### config.mk
export PLATFORM = asap7
export DESIGN_NAME = ifetch_ctrl_flat
export DESIGN_NICKNAME = d
export VERILOG_FILES = /design/src/rtl/ifetch_ctrl_if.sv /design/src/rtl/ifetch_ctrl.sv /design/src/flat_wrapper.sv
export SDC_FILE = /design/constraint.sdc
export NUM_CORES = 1
export LEC_CHECK = 0
export ABC_AREA = 1
export BUFFER_PORTS_ARGS = -buffer_cell BUFx2_ASAP7_75t_R
export CORE_MARGIN = 1
export CORE_UTILIZATION = 45
export CORNER = BC
export DETAILED_ROUTE_END_ITERATION = 6
export PLACE_DENSITY = 0.7
export SLEW_MARGIN = 0
export SYNTH_ARGS = -nofsm -noshare
export SYNTH_HDL_FRONTEND = slang
export SYNTH_SLANG_ARGS = --single-unit
### constraint.sdc
# times in ps, capacitances in fF
create_clock -name clk -period 310 [get_ports clk]
set_input_delay 15.5 -clock clk [delete_from_list [all_inputs] [get_ports clk]]
set_output_delay 15.5 -clock clk [all_outputs]
set_load 2 [all_outputs]
### src/rtl/ifetch_ctrl_if.sv
// Fetch-unit bus bundle: instruction-memory port, redirect input, decode handshake.
// Pure wiring, no latency of its own.
// Backpressure is carried by mem_stall_I (memory side) and inst_ready (decode side).
interface ifetch_ctrl_if;
  logic        mem_read_I;
  logic [29:0] mem_addr_I;
  logic [31:0] mem_rdata_I;
  logic        mem_stall_I;
  logic        redirect_valid;
  logic [31:0] redirect_pc;
  logic        inst_valid;
  logic        inst_ready;
  logic [31:0] inst_out;
  logic [31:0] inst_pc;
  logic [31:0] fetch_count;

  modport master (
    output mem_read_I, mem_addr_I, inst_valid, inst_out, inst_pc, fetch_count,
    input  mem_rdata_I, mem_stall_I, redirect_valid, redirect_pc, inst_ready
  );

  modport slave (
    input  mem_read_I, mem_addr_I, inst_valid, inst_out, inst_pc, fetch_count,
    output mem_rdata_I, mem_stall_I, redirect_valid, redirect_pc, inst_ready
  );
endinterface

### src/rtl/ifetch_ctrl.sv
// Instruction fetch controller: one outstanding memory read, one-entry output holding register.
// Latency: FETCH->HOLD per instruction, best case one instruction every 2 cycles.
// Backpressure: mem_stall_I holds the request address; inst_ready=0 parks the FSM in HOLD.
module ifetch_ctrl #(
  parameter logic [31:0] RESET_PC = 32'h0000_0000
) (
  input  logic          clk,
  input  logic          rst,
  ifetch_ctrl_if.master bus
);

  typedef enum logic [1:0] {IDLE, FETCH, HOLD, DROP} state_t;

  state_t      state_q, state_d;
  logic [31:0] pc_q, pc_d;
  logic [31:0] pend_pc_q, pend_pc_d;
  logic        inst_valid_q, inst_valid_d;
  logic [31:0] inst_out_q, inst_out_d;
  logic [31:0] inst_pc_q, inst_pc_d;
  logic [31:0] fetch_count_q, fetch_count_d;

  logic        mem_read;
  logic        done;
  logic [31:0] tgt;
  logic        unused_redirect_lsbs;

  // Memory request is a pure decode of the state; address is the word part of pc.
  assign mem_read             = (state_q == FETCH) || (state_q == DROP);
  assign done                 = mem_read && !bus.mem_stall_I;
  assign tgt                  = {bus.redirect_pc[31:2], 2'b00};
  assign unused_redirect_lsbs = ^bus.redirect_pc[1:0];

  assign bus.mem_read_I  = mem_read;
  assign bus.mem_addr_I  = pc_q[31:2];
  assign bus.inst_valid  = inst_valid_q;
  assign bus.inst_out    = inst_out_q;
  assign bus.inst_pc     = inst_pc_q;
  assign bus.fetch_count = fetch_count_q;

  // Next-state logic: redirects always win over the normal sequential flow.
  always_comb begin
    state_d       = state_q;
    pc_d          = pc_q;
    pend_pc_d     = pend_pc_q;
    inst_valid_d  = inst_valid_q;
    inst_out_d    = inst_out_q;
    inst_pc_d     = inst_pc_q;
    fetch_count_d = fetch_count_q;

    // A handshake counts even when a redirect flushes the same cycle.
    if (inst_valid_q && bus.inst_ready) begin
      fetch_count_d = fetch_count_q + 32'd1;
    end

    case (state_q)
      IDLE: begin
        state_d = FETCH;
        if (bus.redirect_valid) pc_d = tgt;
      end
      FETCH: begin
        if (bus.redirect_valid) begin
          if (done) begin
            pc_d = tgt;             // data for the old path is dropped
          end else begin
            pend_pc_d = tgt;        // address must stay put until the access ends
            state_d   = DROP;
          end
        end else if (done) begin
          inst_out_d   = bus.mem_rdata_I;
          inst_pc_d    = pc_q;
          inst_valid_d = 1'b1;
          pc_d         = pc_q + 32'd4;
          state_d      = HOLD;
        end
      end
      HOLD: begin
        if (bus.redirect_valid) begin
          inst_valid_d = 1'b0;
          pc_d         = tgt;
          state_d      = FETCH;
        end else if (bus.inst_ready) begin
          inst_valid_d = 1'b0;
          state_d      = FETCH;
        end
      end
      DROP: begin
        if (bus.redirect_valid) pend_pc_d = tgt;
        if (done) begin
          pc_d    = bus.redirect_valid ? tgt : pend_pc_q;
          state_d = FETCH;
        end
      end
      default: state_d = IDLE;
    endcase
  end

  // State registers with synchronous reset; an in-flight access is simply abandoned.
  always_ff @(posedge clk) begin
    if (rst) begin
      state_q       <= IDLE;
      pc_q          <= RESET_PC;
      pend_pc_q     <= 32'd0;
      inst_valid_q  <= 1'b0;
      inst_out_q    <= 32'd0;
      inst_pc_q     <= 32'd0;
      fetch_count_q <= 32'd0;
    end else begin
      state_q       <= state_d;
      pc_q          <= pc_d;
      pend_pc_q     <= pend_pc_d;
      inst_valid_q  <= inst_valid_d;
      inst_out_q    <= inst_out_d;
      inst_pc_q     <= inst_pc_d;
      fetch_count_q <= fetch_count_d;
    end
  end

endmodule

### src/flat_wrapper.sv
// flat-port wrapper written by rule: the top's interface ports become plain ports
module ifetch_ctrl_flat 
#(
  parameter logic [31:0] RESET_PC = 32'h0000_0000
)
  (clk, rst, bus_mem_read_I, bus_mem_addr_I, bus_inst_valid, bus_inst_out, bus_inst_pc, bus_fetch_count, bus_mem_rdata_I, bus_mem_stall_I, bus_redirect_valid, bus_redirect_pc, bus_inst_ready);
  ifetch_ctrl_if bus_i ();
  input  logic clk;
  input  logic rst;
  output wire logic [$bits(bus_i.mem_read_I)-1:0] bus_mem_read_I;
  output wire logic [$bits(bus_i.mem_addr_I)-1:0] bus_mem_addr_I;
  output wire logic [$bits(bus_i.inst_valid)-1:0] bus_inst_valid;
  output wire logic [$bits(bus_i.inst_out)-1:0] bus_inst_out;
  output wire logic [$bits(bus_i.inst_pc)-1:0] bus_inst_pc;
  output wire logic [$bits(bus_i.fetch_count)-1:0] bus_fetch_count;
  input wire logic [$bits(bus_i.mem_rdata_I)-1:0] bus_mem_rdata_I;
  input wire logic [$bits(bus_i.mem_stall_I)-1:0] bus_mem_stall_I;
  input wire logic [$bits(bus_i.redirect_valid)-1:0] bus_redirect_valid;
  input wire logic [$bits(bus_i.redirect_pc)-1:0] bus_redirect_pc;
  input wire logic [$bits(bus_i.inst_ready)-1:0] bus_inst_ready;
  assign bus_mem_read_I = bus_i.mem_read_I;
  assign bus_mem_addr_I = bus_i.mem_addr_I;
  assign bus_inst_valid = bus_i.inst_valid;
  assign bus_inst_out = bus_i.inst_out;
  assign bus_inst_pc = bus_i.inst_pc;
  assign bus_fetch_count = bus_i.fetch_count;
  assign bus_i.mem_rdata_I = bus_mem_rdata_I;
  assign bus_i.mem_stall_I = bus_mem_stall_I;
  assign bus_i.redirect_valid = bus_redirect_valid;
  assign bus_i.redirect_pc = bus_redirect_pc;
  assign bus_i.inst_ready = bus_inst_ready;
  ifetch_ctrl #(.RESET_PC(RESET_PC)) u_core (.clk(clk), .rst(rst), .bus(bus_i));
endmodule
==> results of run 1 <==
==> state kept, by name, indices dropped and copies added, names as in the netlist <==
name and cells:
u_core.state_q 2, u_core.bus.inst_pc 32, u_core.bus.inst_valid 1, u_core.bus.inst_out 32, u_core.pc_q 32, u_core.bus.fetch_count 32
u_core.pend_pc_q 32
==> metrics by stage <==
step                      instance area [um^2]  util [%]  total power (uW)  setup slack [ps]
final                                      168      56.1              2120              46.4
after global routing                       168      56.1              2170              33.7
after CTS                                  167      55.9              2120              48.2
after detailed placement                   148      49.3              1280              46.2
after global placement                     148      49.3              1270              45.7
after floorplan                            136         -              1210               123
==> logic make-up (layout without fill, tap and decap cells) <==
logic type	count (synthesis)	count (layout)	synth area share [%]
flops	163	163	35.0
buf+inv	264	613	11.5
simple gates	266	266	19.6
compound gates	428	428	34.0
==> worst min-delay path: stages <==
cell and delay [ps]:
BUFx2 10, BUFx2 13, BUFx2 14, AOI211x1 14
AOI21x1 9
==> what timing repair did <==
item	CTS	global route
hold endpoints to repair	98	9
hold buffers	195	9
endpoints found under the setup margin	0	0
==> metal layers <==
| layer | GRT usage (%) | vias to the layer above | part of all wire (%) |
|---|---|---|---|
| M1 | - | 4350 | - |
| M2 | 23.6 | 5854 | 42 |
| M3 | 19.6 | 531 | 47 |
| M4 | 2.81 | 135 | 7.2 |
| M5 | 2.94 | 3 | 3.8 |
| M6 | 0 | 3 | 0 |
| M7 | 0 | - | 0.032 |
==> worst min path at each step <==
stage / end / cells past startpoint
2_1_floorplan: u_core.pc_q[11] / 2
3_3_place_gp: u_core.bus.inst_out[11] / 2
3_5_place_dp: u_core.bus.inst_out[1] / 2
4_1_cts: u_core.pend_pc_q[3] / 4
5_1_grt: u_core.bus.inst_out[23] / 5
6_report: u_core.pc_q[16] / 5
==> cell usage after synthesis (all sizes together) <==
cell type  instances
NOR3               5
OR4                6
OA211             37
NAND2            102
DFFHQN           163
AND2              21
AND3              22
INV              170
NAND3             20
OR2                1
OA21             186
OR3                3
AND4               6
NOR2              78
AOI221             1
AOI211            22
AO21              82
AND5               2
OAI21             28
BUF               94
AOI21             72
==> power breakdown <==
group / switching [uW] / internal [uW] / leakage, uW / total [uW]
combinational: 207 / 210 / 0.0712 / 417
clock: 312 / 489 / 0.00534 / 801
sequential: 41.7 / 856 / 0.0266 / 898
total: 560 / 1560 / 0.103 / 2120
==> area by class of cell <==
type / instances / area [um^2] / area share [%]
multi-input cells: 694 / 72.8 / 43.3
flip-flops and latches: 163 / 47.5 / 28.3
repair buffers: 412 / 30.6 / 18.2
inverters: 170 / 7.77 / 4.62
clock buffers: 27 / 5.39 / 3.21
well taps: 128 / 3.73 / 2.22
clock inverters: 4 / 0.321 / 0.191
==> placed cells by master (no fill, tap or decap), types with 6 or more instances in the layout <==
cell | synthesis | routed
BUFx3 | 9 | 8
NOR2x1 | 69 | 69
NAND2x1 | 96 | 96
OAI21x1 | 28 | 28
AND2x2 | 21 | 21
NAND2x2 | 6 | 6
AOI211x1 | 22 | 22
AND3x1 | 21 | 21
INVx3 | 3 | 6
OA211x2 | 37 | 37
DFFHQNx1 | 163 | 163
AOI21x1 | 72 | 72
NAND3x1 | 18 | 18
BUFx2 | 69 | 399
AO21x1 | 82 | 82
INVx2 | 13 | 14
NOR2x2 | 9 | 9
OA21x2 | 186 | 186
INVx1 | 153 | 152
BUFx10 | 0 | 16
BUFx6f | 7 | 6
==> impl_metrics.ini, run 1 <==
[logic_synthesis]
syn_nets = 1190
netlist_area_um2 = 136
netlist_top_cells_area = DFFHQNx1, OA21x2, AOI21x1
avgSynthCellArea_um2 = 0.121
synth_warnings = 1
syn_inst = 1121
synth_cell_types = 33
synth_top_area_share_pct = 35.0
ys_seq_elements = 163
synth_seq_area_share_pct = 35.0
synth_top_area_cell = DFFHQNx1

[setup_path]
cp_slowest_stage_delay_ps = 48
r2r_start = u_core.state_q[1]
r2r_setup_slack_ps = 46
cp_max_fo = 42
cp.required_ps = 366
crit_top_cell = NOR2x2
path_buf_inv = 4
crit_chain = INVx3 > NOR2x2 > NAND2x2 > NOR2x2 > INVx1 > BUFx3 > OA21x2 > BUFx2
crit_start = u_core.state_q[1]
worstSetupPathType = flip-flop to flip-flop
path_delay_family = buffers and inverters
worstPathArrival_ps = 320
reg2reg_to = u_core.bus.inst_out[28]
cp-end-kind = flip-flop
cp.depth = 8
startpoint_type = flip-flop
critPathSlowestCell = DFFHQNx1
reg2reg_depth = 8
crit_path_end = u_core.bus.inst_out[28]

[floorplanning]
core.rowCount = 64
die_w_um = 19.4
fp.dieArea_um2 = 376
die_h_um = 19.4
floorplan.initialDensity_pct = 45.4
core_region_area_um2 = 300
io-pin-count = 197

[placed_design]
dp_hpwl_mm = 2.08
portBuffers = 194
place_congestion = 0.592
dp_cells = 1363

[flow_run]
drv_cap = 0

[route]
wirelength_mm = 3.11
drt_pass1_iterations = 4
vias = 10900
avgRoutedWirePerCell_um = 1.94
ant_nets = 0
viasPerCell = 6.81
wirelength_m2_mm = 1.30
m4_length_um = 224
wl_m3_mm = 1.46
drc = 0
drt_iter0_drc = 210

[pwr]
peakVddDrop_v = 0.00435
leakagePower_uw = 0.103
power.density_mw_per_mm2 = 12600

[timing]
tightest_slew_ps = 173
grt_setup_unrepaired = false
holdWs_ps = 0.803
relSlewSlack_pct = 45.8
period_share_pct = 85.0
maxSlewViolCount = 0
worst_clock_skew_ps = 6.33
setup-tns-final_ps = 0
period_needed_ps = 264
finalSetupViolations = 0
hold_violations = 0
fmax_ghz = 3.79

[clock_network]
cts_root_buf = BUFx4
cts_buffer_depth = 2
numClockSinks = 163
numCtsBuffers = 17
htree_levels = 4
cts_setup_buffers = 0
post_cts_resize_count = 0
insertion_delay_ps = 65
path_clk_slew_ps = 12
cts_tree = built

[global_routing]
grt_max_degree = 62
overflow = 0
grt_first_pass_wirelength_mm = 5.03
grt_pass1_vias = 10400
grtUsageTotal_pct = 10.0

[layout]
fillers = 1591
fin_nets = 1527
num_antenna_cells = 0
syn2layout_area_growth_pct = 23.7
drive_gt1_share_pct = 49.4
fin_cells = 1598

[outcome]
outcome = complete, no violations

[worst_hold_path]
hold_start = bus_redirect_pc[16]
hp-class = primary input to flip-flop
(Power assumes the default switching activity.)
==> inputs of run 2 (changes only) <==
--- a/config.mk
+++ b/config.mk
@@ -11,7 +11,7 @@
 export CORE_UTILIZATION = 45
 export CORNER = BC
 export DETAILED_ROUTE_END_ITERATION = 6
-export PLACE_DENSITY = 0.7
+export PLACE_DENSITY = 0.73
 export SLEW_MARGIN = 0
 export SYNTH_ARGS = -nofsm -noshare
 export SYNTH_HDL_FRONTEND = slang
==> constraint.sdc (replaced) <==
# times in ps, capacitances in fF
create_clock -name clk -period 320 [get_ports clk]
set_input_delay 16 -clock clk [delete_from_list [all_inputs] [get_ports clk]]
set_output_delay 16 -clock clk [all_outputs]
set_load 2 [all_outputs]
==> run 2 against run 1 <==
Effect of this change: worst setup slack better by 21 ps; non-clock buffer count up 5; clock-buffer cell count up 2; sequential power down 3.1%; worst hold slack better by 0.076 ps; sequential share of layout area down 0.14 points; utilization up 0.27 points; via count up 0.77%; combinational power down 3%; flip-flop and latch count unchanged; global-route usage up 0.094 points; largest power group unchanged.
==> impl_metrics.ini, run 2 (synthesis results as in run 1) <==
[outcome]
outcome = complete, no violations

[pwr]
peakVddDrop_v = 0.00451
power.density_mw_per_mm2 = 12400
leakagePower_uw = 0.104
total_power_uw = 2100

[route]
drt_iter0_drc = 221
ant_nets = 0
avgRoutedWirePerCell_um = 1.96
viasPerCell = 6.83
wirelength_mm = 3.15
drt_pass1_iterations = 4
vias = 11000
drc = 0

[timing]
holdWs_ps = 0.879
fmax_ghz = 3.96
maxSlewViolCount = 0
worst_clock_skew_ps = 6.00
tightest_slew_ps = 162
setup-tns-final_ps = 0
period_needed_ps = 252
finalSetupViolations = 0
grt_setup_unrepaired = false
relSlewSlack_pct = 49.3
hold_violations = 0
period_share_pct = 78.9

[placed_design]
place_congestion = 0.584
dp_cells = 1362
dp_hpwl_mm = 2.10
portBuffers = 194

[worst_hold_path]
hp-class = primary input to flip-flop
hold_path_depth = 4

[layout]
drive_gt1_share_pct = 49.6
layout_commonest_cell = BUFx2
fin_nets = 1532
fillers = 1535
fin_cells = 1604
layout.cells.most_common_list = BUFx2, OA21x2, DFFHQNx1
num_antenna_cells = 0
syn2layout_area_growth_pct = 24.3

[flow_run]
drv_cap = 0

[clock_network]
cts_root_buf = BUFx4
path_clk_slew_ps = 13
cts_setup_buffers = 0
cts_tree = built
cts_buffer_depth = 2
post_cts_resize_count = 0
insertion_delay_ps = 64
numCtsBuffers = 17
htree_levels = 4
numClockSinks = 163

[setup_path]
critPathSlowestCell = DFFHQNx1
worstSetupPathType = flip-flop to flip-flop
reg2reg_depth = 7
cp_max_fo = 23
crit_top_cell = NOR2x2
cp_slowest_stage_delay_ps = 53
worstPathArrival_ps = 307
crit_chain = NOR2x2 > NAND2x2 > NOR2x2 > INVx1 > BUFx3 > OA21x2 > BUFx2
cp-end-kind = flip-flop
cp.required_ps = 375
startpoint_type = flip-flop

[floorplanning]
floorplan.initialDensity_pct = 45.4
fp.dieArea_um2 = 376
io-pin-count = 197
core_region_area_um2 = 300
die_w_um = 19.4
core.rowCount = 64
die_h_um = 19.4

[global_routing]
overflow = 0
grt_max_degree = 56
grt_pass1_vias = 10500
grtUsageTotal_pct = 10.1
grt_first_pass_wirelength_mm = 5.05
-- run 2: cell count changes in the layout (fill, tap and decap cells not counted) --
| cell | before | now |
|---|---|---|
| BUFx24 | 1 | 2 |
| INVx5 | 1 | 0 |
| BUFx3 | 8 | 6 |
| BUFx6f | 6 | 7 |
| BUFx2 | 399 | 406 |
-- run 2: cell type report --
type	instances	area, um^2	share of cell area, %
Timing Repair Buffer	417	31.0	18.3
Clock buffer	29	5.90	3.49
Multi-Input combinational cell	694	72.8	43.1
Clock inverter	3	0.219	0.129
Tap cell	128	3.73	2.21
Sequential cell	163	47.5	28.1
Inverter	170	7.77	4.60
-- run 2: final timing paths --
path / startpoint / to / slack (ps)
worst max-delay path: u_core.state_q[0] / u_core.bus.inst_out[12] / 68
worst max register to register: u_core.state_q[0] / u_core.bus.inst_out[12] / 68
worst min register to register: u_core.bus.inst_pc[0] / u_core.bus.inst_pc[0] / 37
worst min-delay path: bus_redirect_pc[6] / u_core.pc_q[6] / 0.9
-- run 2: timing repair --
| action | 4_1_cts | 5_1_grt |
|---|---|---|
| hold endpoints to repair | 100 | 3 |
| endpoints found under the setup margin | 0 | 0 |
| hold buffers | 207 | 3 |
-- run 2: report_power, final --
group	total, uW	switching, uW	internal [uW]
Clock	821	304	517
Combinational	404	201	203
Sequential	870	40.9	829
-- run 2: critical path, delay by kind of cell (launching register included) --
| family | cells | cell delay [ps] |
|---|---|---|
| compound gates | 1 | 23 |
| buf+inv | 3 | 67 |
| flops | 1 | 53 |
| simple gates | 3 | 90 |
-- run 2: routing by layer --
layer	up-vias	routed length, um	track usage, %
M5	0	127	3.09
M7	-	0	0
M6	0	0	0
M4	134	266	2.99
M1	4361	-	-
M2	5846	1240	23.2
M3	619	1520	20.1
-- run 2: per-stage QoR --
step / instance area [um^2] / worst slack, ps / util, %
after floorplan: 136 / 133 / -
after global placement: 148 / 79.3 / 49.3
after detailed placement: 148 / 79.1 / 49.3
after CTS: 169 / 71.0 / 56.3
after global routing: 169 / 60.0 / 56.4
final: 169 / 67.6 / 56.4
==> inputs of run 3 (changes only) <==
--- a/config.mk
+++ b/config.mk
@@ -5,13 +5,13 @@
 export SDC_FILE = /design/constraint.sdc
 export NUM_CORES = 1
 export LEC_CHECK = 0
-export ABC_AREA = 1
+export ABC_AREA = 0
 export BUFFER_PORTS_ARGS = -buffer_cell BUFx2_ASAP7_75t_R
 export CORE_MARGIN = 1
 export CORE_UTILIZATION = 45
 export CORNER = BC
 export DETAILED_ROUTE_END_ITERATION = 6
-export PLACE_DENSITY = 0.73
+export PLACE_DENSITY = 0.76
 export SLEW_MARGIN = 0
 export SYNTH_ARGS = -nofsm -noshare
 export SYNTH_HDL_FRONTEND = slang
==> constraint.sdc (replaced) <==
# times in ps, capacitances in fF
create_clock -name clk -period 230 [get_ports clk]
set_input_delay 11.5 -clock clk [delete_from_list [all_inputs] [get_ports clk]]
set_output_delay 11.5 -clock clk [all_outputs]
set_load 2 [all_outputs]
==> run 3 against run 2 <==
Effect of this change: synthesized area is 11% lower; sequential share of layout area is 2.8 points higher; sequential power is 36% higher; combinational power is 19% higher; clock-buffer cell count is 9 lower; worst setup slack worse by 62 ps; utilization is 1.7 points higher; worst hold slack better by 1.2 ps; cell count is 10% lower; first-iteration DRC count is 28% higher; largest power group unchanged.
==> impl_metrics.ini, run 3 <==
[timing]
tightest_slew_ps = 98.8
holdWs_ps = 2.11
grt_setup_unrepaired = false
relSlewSlack_pct = 69.1
hold_violations = 0
maxSlewViolCount = 0
finalSetupViolations = 0
period_needed_ps = 225
worst_clock_skew_ps = 4.94
period_share_pct = 97.7
setup-tns-final_ps = 0
fin_ws_ps = 5.27
fmax_ghz = 4.45

[route]
drt_iter0_drc = 282
ant_nets = 0
viasPerCell = 7.04
vias = 10200
wl_m3_mm = 1.34
drc = 0
wirelength_m2_mm = 1.17
avgRoutedWirePerCell_um = 2.01
wirelength_mm = 2.91
m4_length_um = 303
drt_pass1_iterations = 4

[global_routing]
overflow = 0
grt_first_pass_wirelength_mm = 4.53
grt_pass1_vias = 9112
grt_max_degree = 67
grtUsageTotal_pct = 10.1

[layout]
utilization_pct = 58.1
drive_gt1_share_pct = 50.7
layout.cells.most_common_list = BUFx2, DFFHQNx1, INVx1
fin_nets = 1380
num_antenna_cells = 0
layout_commonest_cell = BUFx2
syn2layout_area_growth_pct = 27.1

[pwr]
p_int_uw = 1940
p_sw_uw = 759
peakVddDrop_v = 0.0123
switching_share_pct = 28.1
seq_power_share_pct = 43.9
total_power_uw = 2700
power.density_mw_per_mm2 = 17600
p_comb_share_pct = 17.9
leakagePower_uw = 0.0990
pwr-share-clk_pct = 38.3

[setup_path]
cp_slowest_stage_delay_ps = 39
reg2reg_to = u_core.bus.fetch_count[28]
reg2reg_depth = 6
crit_chain = OR5x1 > OR4x1 > OR4x1 > BUFx6f > OR3x1 > AOI21x1
worstPathArrival_ps = 273
crit_top_cell = OR4x1
cp.depth = 6
crit_path_end = u_core.bus.fetch_count[28]
cp-end-kind = flip-flop
path_buf_inv = 1
path_delay_family = simple AND/OR/NAND/NOR gates
crit_start = u_core.bus.fetch_count[10]
r2r_setup_slack_ps = 5
cp.required_ps = 279
r2r_start = u_core.bus.fetch_count[10]
cp_max_fo = 25
critPathSlowestCell = DFFHQNx1
startpoint_type = flip-flop
worstSetupPathType = flip-flop to flip-flop

[floorplanning]
floorplan.initialDensity_pct = 45.7
core.rowCount = 60
io-pin-count = 197
die_w_um = 18.4
fp.dieArea_um2 = 338
die_h_um = 18.4
core_region_area_um2 = 264

[clock_network]
insertion_delay_ps = 64
cts_root_buf = BUFx4
numClockSinks = 163
numCtsBuffers = 17
cts_tree = built
htree_levels = 4
cts_buffer_depth = 2
path_clk_slew_ps = 17
post_cts_resize_count = 0

[placed_design]
place_congestion = 0.550
portBuffers = 194
post-place-ws_ps = 11.6
dp_hpwl_mm = 2.02

[flow_run]
drv_cap = 0

[logic_synthesis]
synthFlopType = DFFHQNx1
syn_nets = 1052
netlist_area_um2 = 121
synth_seq_area_share_pct = 39.4
ys_seq_elements = 163
yosysMostFrequentCell = DFFHQNx1
synth_top_area_cell = DFFHQNx1
netlist_top_cells_area = DFFHQNx1, OA211x2, BUFx2
avgSynthCellArea_um2 = 0.123
synth.top_cells.by_count = DFFHQNx1, INVx1, OA211x2
synth_cell_types = 34
syn_inst = 983
async_reset_ff_share_pct = 0
synth_top_area_share_pct = 39.4
synth_warnings = 1

[worst_hold_path]
hp-class = primary input to flip-flop
hold_path_depth = 5

[outcome]
outcome = complete, no violations
run 3: power groups by stage:
stage               registers (uW)  clock network [uW]  logic (uW)
global route                  1190                1070         501
finish                        1180                1030         482
CTS                           1180                1040         479
global placement              1220                   0         410
detailed placement            1220                   0         413
floorplan                     1220                   0         306
run 3: what timing repair did:
action | 4_1_cts | 5_1_grt
setup buffers | 0 | 1
setup endpoints to repair | 0 | 11
hold buffers | 168 | 0
hold endpoints to repair | 95 | 0
run 3: logic make-up (layout without fill, tap and decap cells):
family,count (synthesis),after routing,synth area share (%)
simple gates,287,287,21.7
compound gates,266,266,25.6
buf+inv,257,598,12.1
flops,163,163,39.4
xor+xnor,10,10,1.33
run 3: final cells by class:
class,count,area (um^2)
clock buffers,20,4.11
clock inverters,12,1.75
multi-input cells,563,58.7
repair buffers,410,31.1
well taps,120,3.50
inverters,156,6.84
fillers,1396,111
flip-flops and latches,163,47.5
run 3: worst min path at each step:
| stage | start | endpoint |
|---|---|---|
| after detailed placement | bus_redirect_pc[8] | u_core.pend_pc_q[8] |
| after global placement | bus_redirect_pc[26] | u_core.pend_pc_q[26] |
| after CTS | bus_mem_stall_I | u_core.pc_q[21] |
| final | bus_mem_stall_I | u_core.state_q[1] |
| after global routing | bus_mem_stall_I | u_core.pc_q[21] |
| after floorplan | bus_redirect_pc[28] | u_core.pc_q[28] |
run 3: metrics by stage:
stage,instance area (um^2),cells
global placement,135,1243
global route,153,1444
floorplan,121,983
CTS,153,1443
finish,153,1444
detailed placement,135,1243
run 3: worst reg2reg max path, delay by kind of cell (launching register included):
kind,cells,stage delay (ps)
simple gates,4,139
flops,1,39
buf+inv,1,22
compound gates,1,9
run 3: per-layer routing:
| layer | vias up | track usage [%] | part of all wire, % |
|---|---|---|---|
| M5 | 0 | 2.48 | 3.0 |
| M4 | 105 | 2.90 | 10 |
| M6 | 0 | 0 | 0 |
| M1 | 3980 | - | - |
| M7 | - | 0 | 0 |
| M3 | 646 | 18.7 | 46 |
| M2 | 5438 | 25.4 | 40 |
